==> config.mk <==
export PLATFORM = asap7
export DESIGN_NAME = mem_arbiter
export DESIGN_NICKNAME = d
export VERILOG_FILES = /design/src/rtl/mem_pkg.sv /design/src/rtl/arb_pick.sv /design/src/rtl/mem_arbiter.sv
export SDC_FILE = /design/constraint.sdc
export NUM_CORES = 1
export LEC_CHECK = 0
export ABC_AREA = 1
export BUFFER_PORTS_ARGS = -buffer_cell BUFx2_ASAP7_75t_R
export CAP_MARGIN = 15
export CORE_MARGIN = 1
export CORE_UTILIZATION = 45
export CORNER = TC
export CTS_CLUSTER_DIAMETER = 50
export DETAILED_ROUTE_END_ITERATION = 16
export GPL_ROUTABILITY_DRIVEN = 0
export GPL_TIMING_DRIVEN = 0
export HOLD_SLACK_MARGIN = 15.0
export PLACE_DENSITY_LB_ADDON = 0.12
export SKIP_CTS_REPAIR_TIMING = 1
export SLEW_MARGIN = 30
export SYNTH_ARGS = -nofsm -noshare
export SYNTH_HDL_FRONTEND = slang
export SYNTH_SLANG_ARGS = --single-unit
==> constraint.sdc <==
# times in ps, capacitances in fF
create_clock -name clock -period 2000 [get_ports clock]
set_input_delay 0 -clock clock [delete_from_list [all_inputs] [get_ports clock]]
set_output_delay 0 -clock clock [all_outputs]
set_load 0.5 [all_outputs]
==> src/rtl/mem_pkg.sv <==
// Shared types and sizes for the instruction/data cache memory arbiter.
package mem_pkg;

  localparam int MEM_ADDR_W  = 28;
  localparam int MEM_BLOCK_W = 128;

  localparam logic OWN_I = 1'b0;
  localparam logic OWN_D = 1'b1;

  typedef enum logic [1:0] {
    IDLE  = 2'd0,
    ISSUE = 2'd1,
    WAIT  = 2'd2,
    DONE  = 2'd3
  } arb_state_e;

endpackage

==> src/rtl/arb_pick.sv <==
// Combinational two-requester grant; MEM_ARB_RR_EN selects round-robin tie-break,
// otherwise the data cache always wins a tie.
module arb_pick
  import mem_pkg::*;
(
  input  logic i_req_i,
  input  logic d_req_i,
`ifdef MEM_ARB_RR_EN
  input  logic last_owner_i,
`endif
  output logic grant_o,
  output logic owner_o
);

  always_comb begin
    grant_o = i_req_i | d_req_i;
    owner_o = d_req_i ? OWN_D : OWN_I;
`ifdef MEM_ARB_RR_EN
    // On a tie, favour whichever side did not win the previous tie.
    if (i_req_i && d_req_i) begin
      owner_o = (last_owner_i == OWN_I) ? OWN_D : OWN_I;
    end
`endif
  end

endmodule

==> src/rtl/mem_arbiter.sv <==
// Shares one block memory between icache (read-only) and dcache (read/write),
// one transaction at a time. Optional round-robin ties via MEM_ARB_RR_EN.
module mem_arbiter
  import mem_pkg::*;
#(
  parameter int ADDR_W = MEM_ADDR_W,
  parameter int DATA_W = MEM_BLOCK_W
) (
  input  logic              clock,
  input  logic              reset,
  input  logic              i_read,
  input  logic [ADDR_W-1:0] i_address,
  output logic [DATA_W-1:0] i_readdata,
  output logic              i_busywait,
  input  logic              d_read,
  input  logic              d_write,
  input  logic [ADDR_W-1:0] d_address,
  input  logic [DATA_W-1:0] d_writedata,
  output logic [DATA_W-1:0] d_readdata,
  output logic              d_busywait,
  output logic              mem_read,
  output logic              mem_write,
  output logic [ADDR_W-1:0] mem_address,
  output logic [DATA_W-1:0] mem_writedata,
  input  logic [DATA_W-1:0] mem_readdata,
  input  logic              mem_busywait
);

  arb_state_e        state_q, state_d;
  logic              owner_q, owner_d;
  logic              op_write_q, op_write_d;
  logic              mem_read_q, mem_read_d;
  logic              mem_write_q, mem_write_d;
  logic [ADDR_W-1:0] mem_addr_q, mem_addr_d;
  logic [DATA_W-1:0] mem_wdata_q, mem_wdata_d;
  logic [DATA_W-1:0] i_rdata_q, i_rdata_d;
  logic [DATA_W-1:0] d_rdata_q, d_rdata_d;
`ifdef MEM_ARB_RR_EN
  logic              last_q, last_d;
`endif

  logic d_req;
  logic grant_any;
  logic grant_owner;

  // A simultaneous read+write from the dcache is treated as a write.
  assign d_req = d_read | d_write;

  arb_pick u_pick (
    .i_req_i      (i_read),
    .d_req_i      (d_req),
`ifdef MEM_ARB_RR_EN
    .last_owner_i (last_q),
`endif
    .grant_o      (grant_any),
    .owner_o      (grant_owner)
  );

  always_comb begin
    state_d     = state_q;
    owner_d     = owner_q;
    op_write_d  = op_write_q;
    mem_read_d  = mem_read_q;
    mem_write_d = mem_write_q;
    mem_addr_d  = mem_addr_q;
    mem_wdata_d = mem_wdata_q;
    i_rdata_d   = i_rdata_q;
    d_rdata_d   = d_rdata_q;
`ifdef MEM_ARB_RR_EN
    last_d      = last_q;
`endif
    case (state_q)
      IDLE: begin
        if (grant_any) begin
          state_d     = ISSUE;
          owner_d     = grant_owner;
          op_write_d  = (grant_owner == OWN_D) && d_write;
          // Memory strobes are loaded here so they are already valid in ISSUE.
          mem_read_d  = ~op_write_d;
          mem_write_d = op_write_d;
          if (grant_owner == OWN_D) begin
            mem_addr_d  = d_address;
            mem_wdata_d = d_writedata;
          end else begin
            mem_addr_d  = i_address;
          end
`ifdef MEM_ARB_RR_EN
          if (i_read && d_req) begin
            last_d = grant_owner;
          end
`endif
        end
      end
      ISSUE: begin
        state_d = WAIT;
      end
      WAIT: begin
        if (!mem_busywait) begin
          state_d     = DONE;
          mem_read_d  = 1'b0;
          mem_write_d = 1'b0;
          if (!op_write_q) begin
            if (owner_q == OWN_D) begin
              d_rdata_d = mem_readdata;
            end else begin
              i_rdata_d = mem_readdata;
            end
          end
        end
      end
      DONE: begin
        state_d = IDLE;
      end
      default: begin
        state_d = IDLE;
      end
    endcase
  end

  always_ff @(posedge clock or posedge reset) begin
    if (reset) begin
      state_q     <= IDLE;
      owner_q     <= OWN_D;
      op_write_q  <= 1'b0;
      mem_read_q  <= 1'b0;
      mem_write_q <= 1'b0;
      mem_addr_q  <= '0;
      mem_wdata_q <= '0;
      i_rdata_q   <= '0;
      d_rdata_q   <= '0;
`ifdef MEM_ARB_RR_EN
      last_q      <= OWN_I;
`endif
    end else begin
      state_q     <= state_d;
      owner_q     <= owner_d;
      op_write_q  <= op_write_d;
      mem_read_q  <= mem_read_d;
      mem_write_q <= mem_write_d;
      mem_addr_q  <= mem_addr_d;
      mem_wdata_q <= mem_wdata_d;
      i_rdata_q   <= i_rdata_d;
      d_rdata_q   <= d_rdata_d;
`ifdef MEM_ARB_RR_EN
      last_q      <= last_d;
`endif
    end
  end

  // Stall releases only in the owner's DONE cycle; an absent request never stalls.
  assign i_busywait = i_read && !((state_q == DONE) && (owner_q == OWN_I));
  assign d_busywait = d_req && !((state_q == DONE) && (owner_q == OWN_D));

  assign mem_read      = mem_read_q;
  assign mem_write     = mem_write_q;
  assign mem_address   = mem_addr_q;
  assign mem_writedata = mem_wdata_q;
  assign i_readdata    = i_rdata_q;
  assign d_readdata    = d_rdata_q;

endmodule
==> asap7_excerpts/config.mk <==
# Some lines of asap7/config.mk
# A value set with ?= is a default, which the design's own settings replace.
export DONT_USE_CELLS          = *x1p*_ASAP7* *xp*_ASAP7*
export DONT_USE_CELLS          += SDF* ICG*
export MIN_ROUTING_LAYER       ?= M2
export MIN_CLK_ROUTING_LAYER   ?= M4
export MAX_ROUTING_LAYER       ?= M7
==> asap7_excerpts/tech.lef <==
# Some lines of asap7/lef/asap7_tech_1x_201209.lef
LAYER M2
  TYPE ROUTING ;
  DIRECTION HORIZONTAL ;
  WIDTH 0.018 ;
  PITCH 0.045 0.036 ;
END M2
LAYER M3
  TYPE ROUTING ;
  DIRECTION VERTICAL ;
  PITCH 0.036 ;
  WIDTH 0.018 ;
END M3
LAYER M4
  TYPE ROUTING ;
  DIRECTION HORIZONTAL ;
  PITCH 0.048 ;
  WIDTH 0.024 ;
END M4
LAYER M5
  TYPE ROUTING ;
  DIRECTION VERTICAL ;
  PITCH 0.048 ;
  WIDTH 0.024 ;
END M5
LAYER M6
  TYPE ROUTING ;
  DIRECTION HORIZONTAL ;
  PITCH 0.064 ;
  WIDTH 0.032 ;
END M6
LAYER M7
  TYPE ROUTING ;
  DIRECTION VERTICAL ;
  PITCH 0.064 ;
  WIDTH 0.032 ;
  TYPE ROUTING ;
  DIRECTION VERTICAL ;
END M7
# Some lines of asap7/lef/asap7sc7p5t_28_R_1x_220121a.lef
SITE asap7sc7p5t
  CLASS CORE ;
  SIZE 0.054 BY 0.270 ;
END asap7sc7p5t
==> asap7_excerpts/setRC.tcl <==
# Some lines of asap7/setRC.tcl
# kohm/um and fF/um, for estimates until the routed wires are extracted.
set_layer_rc -layer M2 -resistance 4.62311E-02 -capacitance 1.84542E-01
set_layer_rc -layer M3 -resistance 3.63251E-02 -capacitance 1.53955E-01
set_layer_rc -layer M4 -resistance 2.03083E-02 -capacitance 1.89434E-01
set_layer_rc -layer M5 -resistance 1.93005E-02 -capacitance 1.71593E-01
set_layer_rc -layer M6 -resistance 1.18619E-02 -capacitance 1.76146E-01
set_layer_rc -layer M7 -resistance 1.25311E-02 -capacitance 1.47030E-01
set_wire_rc -signal -resistance 3.23151E-02 -capacitance 1.73323E-01
set_wire_rc -clock -resistance 5.13971E-02 -capacitance 1.44549E-01
==> asap7_excerpts/cells.lib <==
/* Parts of the Liberty data used for synthesis and timing (excerpt, values as in the source).
   Cells: for some kinds of gate, the type with the most instances after synthesis of run 1. It also
   covers part of the worst setup path after synthesis of run 1. Some of that path's arcs have their
   delay table, with only the index points near the path's slews and loads. Where several tables fit
   an arc's edges, the slowest sets its delay; tables that set no delay on this path are left out.
   Further tables are examples, with their first few index points only. All files have the units and
   conditions of the first. Other cells, attributes and tables are omitted. */
/* asap7/lib/NLDM/asap7sc7p5t_AO_RVT_TT_nldm_211120.lib.gz */
library (asap7sc7p5t_AO_RVT_TT_nldm_211120) {
  delay_model : table_lookup;
  capacitive_load_unit (1,ff);
  leakage_power_unit : "1pW";
  time_unit : "1ps";
  voltage_unit : "1V";
  nom_temperature : 25;
  nom_voltage : 0.7;
  operating_conditions (PVT_0P7V_25C) {
    process : 1;
    temperature : 25;
    voltage : 0.7;
  }
  lu_table_template (delay_template_7x7_x1) {
    variable_1 : input_net_transition;
    variable_2 : total_output_net_capacitance;
  }
  cell (AOI21x1_ASAP7_75t_R) {
    area : 0.11664;
    pin (Y) {
      direction : output;
      function : "(!A1 * !B) + (!A2 * !B)";
      max_capacitance : 23.04;
      timing () {
        related_pin : "B";
        timing_sense : negative_unate;
        timing_type : combinational;
        when : "(A1 * !A2)";
        cell_rise (delay_template_7x7_x1) {
          index_1 ("10, 20");
          index_2 ("0.36, 0.72");
          values ( \
            "10.3047, 11.7541", \
            "13.0771, 14.8806" \
          );
        }
      }
    }
    pin (A1) {
      direction : input;
      capacitance : 1.11252;
      rise_capacitance : 1.09883;
      fall_capacitance : 1.11252;
    }
    pin (A2) {
      direction : input;
      capacitance : 0.963289;
      rise_capacitance : 0.963289;
      fall_capacitance : 0.962465;
    }
    pin (B) {
      direction : input;
      capacitance : 1.13437;
      rise_capacitance : 1.13437;
      fall_capacitance : 1.1324;
    }
  }
}
/* asap7/lib/NLDM/asap7sc7p5t_INVBUF_RVT_TT_nldm_220122.lib.gz */
library (asap7sc7p5t_INVBUF_RVT_TT_nldm_211120) {
  lu_table_template (delay_template_7x7_x1) {
    variable_1 : input_net_transition;
    variable_2 : total_output_net_capacitance;
  }
  cell (BUFx6f_ASAP7_75t_R) {
    area : 0.1458;
    pin (Y) {
      direction : output;
      function : "A";
      max_capacitance : 184.32;
      timing () {
        related_pin : "A";
        timing_sense : positive_unate;
        timing_type : combinational;
        cell_rise (delay_template_7x7_x1) {
          index_1 ("10, 20");
          index_2 ("2.88, 5.76");
          values ( \
            "16.4199, 18.8364", \
            "19.7255, 22.1322" \
          );
        }
      }
    }
    pin (A) {
      direction : input;
      capacitance : 1.20287;
      rise_capacitance : 1.20169;
      fall_capacitance : 1.20287;
    }
  }
  cell (INVx1_ASAP7_75t_R) {
    area : 0.04374;
    leakage_power () {
      value : 51.1588;
    }
    pin (Y) {
      direction : output;
      function : "!A";
      max_capacitance : 46.08;
    }
    pin (A) {
      direction : input;
      capacitance : 0.619928;
      rise_capacitance : 0.619928;
      fall_capacitance : 0.619647;
    }
  }
}
/* asap7/lib/NLDM/asap7sc7p5t_OA_RVT_TT_nldm_211120.lib.gz */
library (asap7sc7p5t_OA_RVT_TT_nldm_211120) {
  cell (OAI21x1_ASAP7_75t_R) {
    area : 0.11664;
    leakage_power () {
      value : 140.085;
    }
    pin (Y) {
      direction : output;
      function : "(!A1 * !A2) + (!B)";
      max_capacitance : 46.08;
    }
    pin (A1) {
      direction : input;
      capacitance : 1.1124;
      rise_capacitance : 1.1124;
      fall_capacitance : 1.09705;
    }
    pin (A2) {
      direction : input;
      capacitance : 0.952497;
      rise_capacitance : 0.952497;
      fall_capacitance : 0.952422;
    }
    pin (B) {
      direction : input;
      capacitance : 1.25069;
      rise_capacitance : 1.24855;
      fall_capacitance : 1.25069;
    }
  }
}
/* asap7/lib/NLDM/asap7sc7p5t_SEQ_RVT_TT_nldm_220123.lib */
library (asap7sc7p5t_SEQ_RVT_TT_nldm_220123) {
  lu_table_template (delay_template_7x7) {
    variable_1 : input_net_transition;
    variable_2 : total_output_net_capacitance;
  }
  power_lut_template (passive_power_template_7x1) {
    variable_1 : input_transition_time;
  }
  cell (DFFASRHQNx1_ASAP7_75t_R) {
    area : 0.37908;
    leakage_power () {
      value : 288.555;
    }
    pin (QN) {
      direction : output;
      function : "IQN";
      max_capacitance : 46.08;
      timing () {
        related_pin : "CLK";
        timing_sense : non_unate;
        timing_type : rising_edge;
        cell_fall (delay_template_7x7) {
          index_1 ("5, 10, 20");
          index_2 ("2.88, 5.76");
          values ( \
            "67.2161, 80.6453", \
            "68.9454, 82.3745", \
            "72.3062, 85.7377" \
          );
        }
      }
    }
    pin (CLK) {
      direction : input;
      capacitance : 0.462899;
      rise_capacitance : 0.462899;
      fall_capacitance : 0.461096;
      internal_power () {
        when : "(!D * !RESETN * !SETN * !QN)";
        rise_power (passive_power_template_7x1) {
          index_1 ("5, 10");
          values ( \
            "0.267014, 0.264108" \
          );
        }
      }
    }
    pin (D) {
      direction : input;
      capacitance : 0.561679;
      rise_capacitance : 0.561679;
      fall_capacitance : 0.558755;
    }
    pin (RESETN) {
      direction : input;
      capacitance : 0.73979;
      rise_capacitance : 0.73979;
      fall_capacitance : 0.737324;
    }
    pin (SETN) {
      direction : input;
      capacitance : 1.07945;
      rise_capacitance : 1.07724;
      fall_capacitance : 1.07945;
    }
    ff (IQN,IQNN) {
      clear : "!SETN";
      clocked_on : "CLK";
      next_state : "!D";
      preset : "!RESETN";
    }
  }
}
/* asap7/lib/NLDM/asap7sc7p5t_SIMPLE_RVT_TT_nldm_211120.lib.gz */
library (asap7sc7p5t_SIMPLE_RVT_TT_nldm_211120) {
  lu_table_template (delay_template_7x7_x1) {
    variable_1 : input_net_transition;
    variable_2 : total_output_net_capacitance;
  }
  cell (NAND2x2_ASAP7_75t_R) {
    area : 0.1458;
    pin (Y) {
      direction : output;
      function : "(!A) + (!B)";
      max_capacitance : 92.16;
      timing () {
        related_pin : "B";
        timing_sense : negative_unate;
        timing_type : combinational;
        cell_rise (delay_template_7x7_x1) {
          index_1 ("20, 40, 80");
          index_2 ("2.88, 5.76");
          values ( \
            "16.9193, 22.8014", \
            "22.6464, 30.0821", \
            "30.8978, 40.9095" \
          );
        }
      }
    }
    pin (A) {
      direction : input;
      capacitance : 1.92205;
      rise_capacitance : 1.92205;
      fall_capacitance : 1.84754;
    }
    pin (B) {
      direction : input;
      capacitance : 2.03952;
      rise_capacitance : 2.03814;
      fall_capacitance : 2.03952;
    }
  }
  cell (NOR2x2_ASAP7_75t_R) {
    area : 0.1458;
    pin (Y) {
      direction : output;
      function : "(!A * !B)";
      max_capacitance : 92.16;
      timing () {
        related_pin : "B";
        timing_sense : negative_unate;
        timing_type : combinational;
        cell_fall (delay_template_7x7_x1) {
          index_1 ("20, 40, 80");
          index_2 ("1.44, 2.88, 5.76");
          values ( \
            "11.8038, 14.945, 20.0166", \
            "15.4181, 19.7415, 26.3428", \
            "20.3562, 26.1443, 35.2838" \
          );
        }
      }
    }
    pin (A) {
      direction : input;
      capacitance : 1.93079;
      rise_capacitance : 1.86264;
      fall_capacitance : 1.93079;
    }
    pin (B) {
      direction : input;
      capacitance : 2.05083;
      rise_capacitance : 2.05083;
      fall_capacitance : 2.04352;
    }
  }
}
* Cells and area after synthesis of run 1, for the excerpt's cell types
** Cells by type
- INVx1 :: count 449, area of all instances 19.639 µm²
- DFFASRHQNx1 :: count 418, area of all instances 158.455 µm²
- OAI21x1 :: count 289, area of all instances 33.709 µm²
- AOI21x1 :: count 157, area of all instances 18.312 µm²
- NOR2x2 :: count 101, area of all instances 14.726 µm²
- BUFx6f :: count 6, area of all instances 0.875 µm²
- NAND2x2 :: count 2, area of all instances 0.292 µm²
- other types (13) :: count 762, area of all instances 87.218 µm²
- total :: count 2184, area of all instances 333.226 µm²

* Cell delays on the worst setup path before layout of run 1
No wires, ideal clock.
** Start of the path
- Kind :: register to register
- Clock arrival at the launching flip-flop :: 0.0 ps
** Arcs
- DFFASRHQNx1 :: pins CLK->QN, edge in and out rise->fall, input transition 0.0 ps, fanout 4, output load 5.33 fF, arc delay 76.9 ps
- NAND2x2 :: pins B->Y, edge in and out fall->rise, input transition 53.7 ps, fanout 5, output load 4.24 fF, arc delay 29.4 ps
- OR2x2 :: pins A->Y, edge in and out rise->rise, input transition 33.1 ps, fanout 1, output load 1.20 fF, arc delay 27.2 ps
- BUFx6f :: pins A->Y, edge in and out rise->rise, input transition 10.7 ps, fanout 5, output load 5.42 fF, arc delay 18.8 ps
- BUFx12f :: pins A->Y, edge in and out rise->rise, input transition 12.3 ps, fanout 10, output load 23.43 fF, arc delay 24.9 ps
- BUFx12f :: pins A->Y, edge in and out rise->rise, input transition 23.6 ps, fanout 10, output load 20.51 fF, arc delay 27.2 ps
- NOR2x2 :: pins B->Y, edge in and out rise->fall, input transition 21.4 ps, fanout 1, output load 1.13 fF, arc delay 11.4 ps
- AOI21x1 :: pins B->Y, edge in and out fall->rise, input transition 10.7 ps, fanout 1, output load 0.56 fF, arc delay 11.3 ps
** End of the path
- Arrival time :: 227.2 ps
- Required time :: 1975.9 ps
- Slack :: 1748.7 ps

==> results by group, run 1 <==
Outcome
  – Status: finished with violations
  – Failing checks: hold timing

STA
  – Setup TNS: 0 ps
  – Highest Clock Rate: 2.79 GHz
  – Slew HR: 0.522
  – Worst Tran Pin Value: 153 ps
  – Final setup viols: 0
  – Post-layout minimum cycle time: 358 ps
  – RSZ-0062 raised after global routing: false
  – Final Hold Vio Count: 407
  – Clock skew: 12.4 ps
  – Final critical-path share of the clock period: 0.179
  – Hold slack: -74.7 ps
  – Max-slew violations: 0

Logic synthesis
  – Flops & latches, synth: 418
  – Commonest cells post-synth: INVx1, DFFASRHQNx1, OAI21x1
  – Share of the yosys chip area belonging to registers: 0.476
  – Most area-hungry cell type in the Yosys netlist: DFFASRHQNx1
  – Syn Std Cell Area: 333 µm²
  – Gate Count Post-Synth: 2184
  – Top post-synthesis cells by area: DFFASRHQNx1, NAND3x1, OAI21x1, NAND2x1, INVx1
  – Netlist cell types: 20
  – Top_reg_cell synth: DFFASRHQNx1
  – Fraction of registers with async set/reset: 1.00
  – Yosys top cell area share: 0.476
  – Synth warn: 1
  – Most frequent cell after synthesis: INVx1
  – Avg Cell Area, Syn: 0.153 µm²

Min path
  – Hold path start: d_address[4]
  – Hold Path Class: in2reg

Cells and area
  – Area delta synth->final: 44.1%
  – Final layout net count: 4422
  – Diodes inserted: 0
  – Share of cells above drive strength 1: 0.433

Clock tree
  – Worst-Skew Late Latency: 101 ps
  – Htree depth: 1
  – CTS tree: done
  – Clk buf depth: 3
  – CTS Buf Count: 25
  – Clk slew on worst S/H paths: 18 ps
  – Root buffer cell: BUFx8
  – Clock Sinks: 418

Worst setup path
  – Max incr delay on CP: 55 ps
  – Slowest-stage cell, CP: DFFASRHQNx1
  – WP data required: 2000 ps
  – Crit Path Category: reg2out
  – Crit path capture type: output port
  – Critical Path Most Common Cell: BUFx2
  – Worst Path Buf+Inv: 5
  – Worst setup path start: owner_q
  – Arrival time worst endpoint: 358 ps
  – Crit path max-delay family: buffers and inverters
  – RR Startpoint: state_q[1]
  – Max FO, Critical Path: 10
  – CP cell instances: BUFx2 > INVx2 > BUFx2 > BUFx2 > OA21x2 > BUFx2
  – Startpoint Class: register

Global route
  – GRT Overall Usage: 0.125
  – Global route total overflow: 0
  – Vias in the first global route: 22500
  – First-pass GRT wire length: 13500 µm
  – Largest net degree at the start of global routing: 42

Power and ir drop
  – Total power: 1.46 mW
  – Leakage: 338 nW
  – Maximum vdd ir drop: 0.00172 V
  – Cell Pwr Density: 3030 nW/µm²

Drt
  – Final wirelength: 9990 µm
  – Vias: 27700
  – Final ANT Viol Nets: 0
  – Router iterations before antenna repair: 4
  – Vias per inst: 6.33
  – Iter 0 DRT Violations: 405
  – Drt drc: 0
  – WL/cell: 2.28 µm

Floorplan
  – FP Rows: 100
  – # IOs: 734
  – Die height: 29.2 µm
  – Die boundary width: 29.2 µm
  – Starting Density: 0.454
  – Die Footprint: 853 µm²
  – Core Area: 733 µm²

Placement
  – I/O Buffers: 733
  – Dpl hpwl: 7360 µm

Run
  – Max-cap violations: 0
-- final timing paths --
path                       slack (ps)           endpoint  cells after the start
max                              1642         i_busywait                      6
min                               -75     mem_address[4]                      3
max reg2reg                      1672  mem_writedata[72]                      9
min in group asynchronous          23  mem_writedata[31]                      7
max in group asynchronous        1687     i_readdata[24]                     12
min reg2reg                        57           mem_read                      1
-- logic make-up after synthesis --
logic type	count (synthesis)	synth area share
and+or+nand+nor	711	0.261
buffers and inverters	606	0.106
AOI/OAI and AO/OA	448	0.157
DFF	418	0.476
other	1	0.000131
-- per-layer routing --
layer,wire (µm),GRT usage
M7,0,0
M6,0,0
M5,645,0.0548
M4,1250,0.0566
M3,4800,0.235
M2,3290,0.277
-- registers in the layout (all words and copies together) (netlist names), 2 cells and up --
name / flops
d_readdata: 128
mem_address: 28
i_readdata: 128
state_q: 2
mem_writedata: 128
-- cells in the final DEF, fill, tap and decap left out, types with 36 or more instances in the layout --
master | netlist | final
BUFx2 | 69 | 1535
INVx1 | 449 | 448
DFFASRHQNx1 | 418 | 418
TIEHIx1 | 1 | 418
OAI21x1 | 289 | 289
NAND2x1 | 288 | 288
NAND3x1 | 257 | 257
AOI21x1 | 157 | 157
NOR2x2 | 101 | 101
NOR2x1 | 60 | 60
BUFx3 | 36 | 36
-- metrics by stage --
| stage | setup WS (ps) | cell area, µm² | instances | util |
|---|---|---|---|---|
| 3_5_place_dp | 1719 | 416 | 3597 | 0.568 |
| 3_3_place_gp | -91.4 | 412 | 3585 | 0.562 |
| 6_report | 1642 | 480 | 4373 | 0.655 |
| 2_1_floorplan | 416 | 351 | 2601 | - |
| 5_1_grt | 1620 | 480 | 4373 | 0.655 |
| 4_1_cts | 1634 | 427 | 3642 | 0.582 |
-- tightest hold or removal path, stage by stage --
cell	delay (ps)
BUFx2	16
OAI21x1	14
AOI21x1	9
-- final cells by class --
cell class                      count  area [µm²]
Buffer                            154        15.7
Fill cell                        3727         253
Inverter                          452        19.9
Tap cell                          251        7.32
Sequential cell                   418         158
Clock buffer                       36        9.45
Multi-Input combinational cell   1159         139
Clock inverter                      9        1.01
Timing Repair Buffer             1476         111
Tie cell                          418        18.3
-- power breakdown --
group          switching, mW  internal, mW
Clock                 0.0927         0.101
Combinational          0.465         0.338
Sequential            0.0538         0.407
Total                  0.611         0.846
No activity file was read; power rests on OpenSTA's default activity.
==> run 2, diff against run 1 <==
==> constraint.sdc (replaced) <==
# times in ps, capacitances in fF
create_clock -name clock -period 300 [get_ports clock]
set_input_delay 0 -clock clock [delete_from_list [all_inputs] [get_ports clock]]
set_output_delay 0 -clock clock [all_outputs]
set_load 0.5 [all_outputs]
==> results by group, run 2 (synthesis results as in run 1) <==
Worst setup path
  – Max incr delay on CP: 61 ps (+6 ps)
  – Max FO, Critical Path: 10 (unchanged)
  – Slowest-stage cell, CP: DFFASRHQNx1
  – Crit path capture type: output port
  – Crit Path Category: reg2out
  – CP cell instances: BUFx6f > BUFx12f > BUFx12f > OA21x2 > BUFx2
  – Worst reg2reg setup slack: 13 ps (-1659 ps)
  – WP data required: 300 ps (-1700 ps)
  – Arrival time worst endpoint: 287 ps (-71 ps)
  – Critical Path Most Common Cell: BUFx12f
  – Startpoint Class: register

Global route
  – Vias in the first global route: 22600 (+0.31%)
  – Largest net degree at the start of global routing: 116 (+180%)
  – GRT Overall Usage: 0.126 (+0.000579)
  – Global route total overflow: 0 (unchanged)
  – First-pass GRT wire length: 13500 µm (about the same)

Floorplan
  – Core Area: 733 µm² (unchanged)
  – FP Rows: 100 (unchanged)
  – # IOs: 734 (unchanged)
  – Die boundary width: 29.2 µm (unchanged)
  – Starting Density: 0.454 (unchanged)
  – Die Footprint: 853 µm² (unchanged)
  – Die height: 29.2 µm (unchanged)

Clock tree
  – Worst-Skew Late Latency: 98 ps (-3 ps)
  – Clock Sinks: 418 (unchanged)
  – Clk slew on worst S/H paths: 20 ps (+3 ps)
  – CTS Buf Count: 25 (unchanged)
  – Root buffer cell: BUFx8
  – Clk buf depth: 3 (unchanged)
  – Htree depth: 1 (unchanged)
  – CTS tree: done

Placement
  – Dpl hpwl: 7310 µm (-0.76%)
  – I/O Buffers: 733 (unchanged)
  – Placed Instance Area: 414 µm² (-0.50%)

Drt
  – DR WL M3: 4820 µm (+0.42%)
  – M4 wire length: 1250 µm (+0.16%)
  – Iter 0 DRT Violations: 376 (-7.2%)
  – Final wirelength: 9920 µm (-0.70%)
  – Vias: 27800 (+0.36%)
  – Drt drc: 0 (unchanged)
  – WL/cell: 2.27 µm (-0.54%)
  – Final ANT Viol Nets: 0 (unchanged)
  – DRT M2 WL: 3220 µm (-2.1%)
  – Vias per inst: 6.36 (+0.52%)
  – Router iterations before antenna repair: 6 (+2)

STA
  – Final Hold Vio Count: 323 (-21%)
  – Setup TNS: 0 ps (unchanged)
  – Slew HR: 0.0741 (-0.448)
  – Final setup viols: 0 (unchanged)
  – Post-layout minimum cycle time: 287 ps
  – Clock skew: 9.48 ps (-2.88 ps)
  – Worst Tran Pin Value: 296 ps (+143 ps)
  – Highest Clock Rate: 3.49 GHz
  – Max-slew violations: 0 (unchanged)
  – Hold slack: -70.8 ps (+3.89 ps)
  – Final critical-path share of the clock period: 0.956

Power and ir drop
  – Clock power frac: 0.141 (+0.008)
  – Maximum vdd ir drop: 0.0131 V (+660%)
  – Combinational Power Share: 0.529 (-0.022)
  – Sw Pwr: 3.95 mW (+550%)
  – Leakage: 330 nW (-2.3%)
  – Seq pwr share: 0.330 (+0.014)
  – Cell Pwr Density: 19400 nW/µm² (+540%)
  – Internal power: 5.35 mW (+530%)
  – Total power: 9.31 mW (+540%)
  – Fraction of power spent switching nets: 0.425 (+0.00545)

Cells and area
  – Share of cells above drive strength 1: 0.432 (-0.000964)
  – Commonest cells after routing, fill and taps aside: BUFx2, INVx1, DFFASRHQNx1, TIEHIx1, OAI21x1
  – Commonest non-fill, non-tap cell in the layout: BUFx2
  – Fill count: 3763 (+0.97%)
  – Area delta synth->final: 44.0% (about the same)
  – Diodes inserted: 0 (unchanged)
  – Final layout net count: 4416 (-0.14%)
  – Post-route cell area: 480 µm² (about the same)

Outcome
  – Status: finished with violations
  – Failing checks: hold timing

Run
  – Max-cap violations: 0 (unchanged)

Min path
  – Hold Path Class: in2reg
run 2: cell count changes in the layout (fill, tap and decap cells not counted), moves of 2 or more:
cell	before	now
BUFx16f	31	22
BUFx2	1535	1529
BUFx12f	11	14
BUFx24	3	6
BUFx3	36	39
INVx3	5	2
BUFx10	5	7
BUFx6f	6	8
INVx4	3	1
run 2: final cells by class:
class,count,area [µm²],area share
plain buffers,154,16.4,0.0341
clock buffers,40,10.0,0.0208
clock inverters,4,0.656,0.00137
inverters,452,20.2,0.0421
multi-input cells,1159,139,0.290
flip-flops and latches,418,158,0.330
well taps,251,7.32,0.0152
tie cells,418,18.3,0.0381
repair buffers,1470,109,0.228
run 2: metrics by stage:
step / setup slack, ps / hold WS, ps / util / instances
3_5_place_dp: 15.1 / 20.9 / 0.565 / 3589
3_3_place_gp: -107 / 23.6 / 0.562 / 3585
4_1_cts: -64.5 / -92.9 / 0.580 / 3633
6_report: 13.3 / -70.8 / 0.654 / 4366
2_1_floorplan: 28.9 / 3.51 / - / 2601
5_1_grt: -0.000305 / -74.8 / 0.654 / 4366
run 2: path summary, 6_finish.rpt:
check	from	endpoint	cells past startpoint
min in group asynchronous	reset	mem_writedata[48]	8
max in group asynchronous	reset	i_readdata[27]	11
min reg2reg	mem_writedata[68]	mem_writedata[68]	1
max reg2reg	state_q[0]	i_readdata[56]	7
min	mem_readdata[96]	d_readdata[96]	3
max	owner_q	d_busywait	5
run 2: power by group through the flow:
stage / logic, mW / clock network [mW] / registers [mW]
2_1_floorplan: 3.18 / 0 / 3.06
3_3_place_gp: 4.61 / 0 / 3.10
3_5_place_dp: 4.67 / 0 / 3.11
4_1_cts: 4.68 / 1.32 / 3.07
5_1_grt: 5.18 / 1.36 / 3.10
6_report: 4.93 / 1.31 / 3.07
run 2: worst max-delay path, delay by kind of cell, from the launching register on:
family,cells,cell delay (ps)
DFF,1,61
buffers and inverters,4,93
AOI/OAI and AO/OA,1,25
run 2: per-layer routing:
metal | share of wire | vias up | GRT usage
M1 | - | 10100 | -
M2 | 0.32 | 15200 | 0.270
M3 | 0.49 | 1972 | 0.239
M4 | 0.13 | 506 | 0.0597
M5 | 0.063 | 4 | 0.0571
M6 | 0.00010 | 0 | 0
M7 | 0 | - | 0
==> run 3, diff against run 2 <==
--- a/config.mk
+++ b/config.mk
@@ -16,8 +16,9 @@
 export GPL_ROUTABILITY_DRIVEN = 0
 export GPL_TIMING_DRIVEN = 0
 export HOLD_SLACK_MARGIN = 15.0
-export PLACE_DENSITY_LB_ADDON = 0.12
+export PLACE_DENSITY = 0.74
 export SKIP_CTS_REPAIR_TIMING = 1
+export SKIP_LAST_GASP = 1
 export SLEW_MARGIN = 30
 export SYNTH_ARGS = -nofsm -noshare
 export SYNTH_HDL_FRONTEND = slang
==> results by group, run 3 (synthesis results as in run 1) <==
Worst setup path
  – Crit path capture type: register
  – Crit path capture: i_readdata[33]
  – Slowest-stage cell, CP: DFFASRHQNx1
  – Max incr delay on CP: 84 ps (+23 ps)
  – Arrival time worst endpoint: 358 ps (+71 ps)
  – CP cell instances: INVx2 > NOR2x1 > NAND2x2 > BUFx4f > BUFx3 > OAI21x1 > NAND2x1
  – WP data required: 373 ps (+73 ps)
  – Worst r2r path cells: 7 (unchanged)
  – Worst Path Buf+Inv: 3 (-1)
  – Crit Path Category: reg2reg
  – Worst setup path start: state_q[0]
  – Worst reg2reg setup slack: 15 ps (+2 ps)
  – Startpoint Class: register
  – Crit Reg-Reg Endpoint: i_readdata[33]
  – RR Startpoint: state_q[0]
  – Crit path depth: 7 (+2)
  – Max FO, Critical Path: 10 (unchanged)
  – Crit path max-delay family: buffers and inverters

Clock tree
  – Worst-Skew Late Latency: 95 ps (-3 ps)
  – Clk buf depth: 3 (unchanged)
  – Htree depth: 1 (unchanged)
  – Clk slew on worst S/H paths: 19 ps (about the same)
  – Clock Sinks: 418 (unchanged)
  – CTS tree: done
  – CTS Buf Count: 25 (unchanged)
  – Root buffer cell: BUFx8

Power and ir drop
  – Total power: 9.26 mW (-0.50%)
  – Leakage: 330 nW (-0.26%)
  – Maximum vdd ir drop: 0.0115 V (-12%)
  – Cell Pwr Density: 19300 nW/µm² (-0.36%)

Floorplan
  – # IOs: 734 (unchanged)
  – Starting Density: 0.454 (unchanged)
  – Core Area: 733 µm² (unchanged)
  – FP Rows: 100 (unchanged)
  – Die Footprint: 853 µm² (unchanged)
  – Die boundary width: 29.2 µm (unchanged)
  – Die height: 29.2 µm (unchanged)

Global route
  – GRT Overall Usage: 0.124 (-0.00196)
  – Vias in the first global route: 21900 (-2.8%)
  – First-pass GRT wire length: 13200 µm (-2.1%)
  – Global route total overflow: 0 (unchanged)
  – Largest net degree at the start of global routing: 109 (-6.0%)

Outcome
  – Failing checks: hold timing
  – Status: finished with violations

STA
  – Slew HR: 0.242 (+0.168)
  – Hold slack: -69.3 ps (+1.49 ps)
  – Worst Tran Pin Value: 243 ps (-53.6 ps)
  – Final Hold Vio Count: 313 (-3.1%)
  – Max-slew violations: 0 (unchanged)
  – RSZ-0062 raised after global routing: false
  – Setup slack after layout: 15.4 ps (+2.08 ps)
  – Post-layout minimum cycle time: 285 ps (-2.08 ps)
  – Highest Clock Rate: 3.51 GHz (+0.73%)
  – Clock skew: 9.17 ps (-0.313 ps)
  – Setup TNS: 0 ps (unchanged)
  – Final setup viols: 0 (unchanged)
  – Final critical-path share of the clock period: 0.949 (-0.00694)

Drt
  – Final ANT Viol Nets: 0 (unchanged)
  – DRT M2 WL: 3050 µm (-5.2%)
  – Final wirelength: 10000 µm (+1.0%)
  – Drt drc: 0 (unchanged)
  – Vias: 27800 (+0.029%)
  – DR WL M3: 5020 µm (+4.1%)
  – Vias per inst: 6.37 (about the same)
  – WL/cell: 2.29 µm (+1.0%)
  – M4 wire length: 1350 µm (+7.9%)
  – Router iterations before antenna repair: 7 (+1)
  – Iter 0 DRT Violations: 528 (+40%)

Placement
  – Placed insts: 3589 (unchanged)
  – Placed Instance Area: 414 µm² (unchanged)
  – Worst slack, placed: 18.4 ps (+3.32 ps)
  – Dpl hpwl: 7160 µm (-2.0%)
  – I/O Buffers: 733 (unchanged)

Cells and area
  – Diodes inserted: 0 (unchanged)
  – Commonest cells after routing, fill and taps aside: BUFx2, INVx1, DFFASRHQNx1, TIEHIx1, OAI21x1
  – Share of cells above drive strength 1: 0.432 (about the same)
  – Post-route cell area: 479 µm² (-0.14%)
  – Final Non-Filler Cells: 4365 (-0.023%)
  – Finished Core Util: 0.654 (-0.000934)
  – Area delta synth->final: 43.8%
  – Fill count: 3336 (-11%)
  – Final layout net count: 4415 (-0.023%)
  – Commonest non-fill, non-tap cell in the layout: BUFx2

Run
  – Max-cap violations: 0 (unchanged)

Min path
  – Hold Path Class: in2reg
  – WHS Path Cells: 3 (unchanged)
## run 3: final cells by class
class | count | area [µm²] | share of cell area
tie cells | 418 | 18.3 | 0.0381
clock inverters | 5 | 0.467 | 0.000973
clock buffers | 39 | 9.74 | 0.0203
plain buffers | 154 | 16.3 | 0.0339
well taps | 251 | 7.32 | 0.0153
flip-flops and latches | 418 | 158 | 0.331
multi-input cells | 1159 | 139 | 0.291
inverters | 452 | 20.2 | 0.0422
repair buffers | 1469 | 109 | 0.228
## run 3: worst register-to-register path, stage by stage (launching register included)
cell and delay (ps):
DFFASRHQNx1 84, INVx2 20, NOR2x1 17, NAND2x2 26
BUFx4f 35, BUFx3 45, OAI21x1 20, NAND2x1 17
## run 3: routing by layer
metal  part of all wire  GRT usage
M3                 0.50      0.239
M7                    0          0
M2                 0.30      0.265
M5                0.060     0.0538
M4                 0.13     0.0570
M6                    0          0
## run 3: worst min path at each step
stage,slack [ps],endpoint,start
6_report,-69,d_readdata[46],mem_readdata[46]
5_1_grt,-72,d_readdata[46],mem_readdata[46]
4_1_cts,-89,mem_writedata[125],d_writedata[125]
3_5_place_dp,22,d_readdata[88],reset
3_3_place_gp,24,mem_writedata[56],d_writedata[56]
2_1_floorplan,4,mem_writedata[0],d_writedata[0]
## run 3: power by group
group | total [mW] | internal, mW | switching (mW)
clock | 1.28 | 0.680 | 0.600
combinational | 4.91 | 1.92 | 2.98
sequential | 3.07 | 2.71 | 0.358
total | 9.26 | 5.32 | 3.94
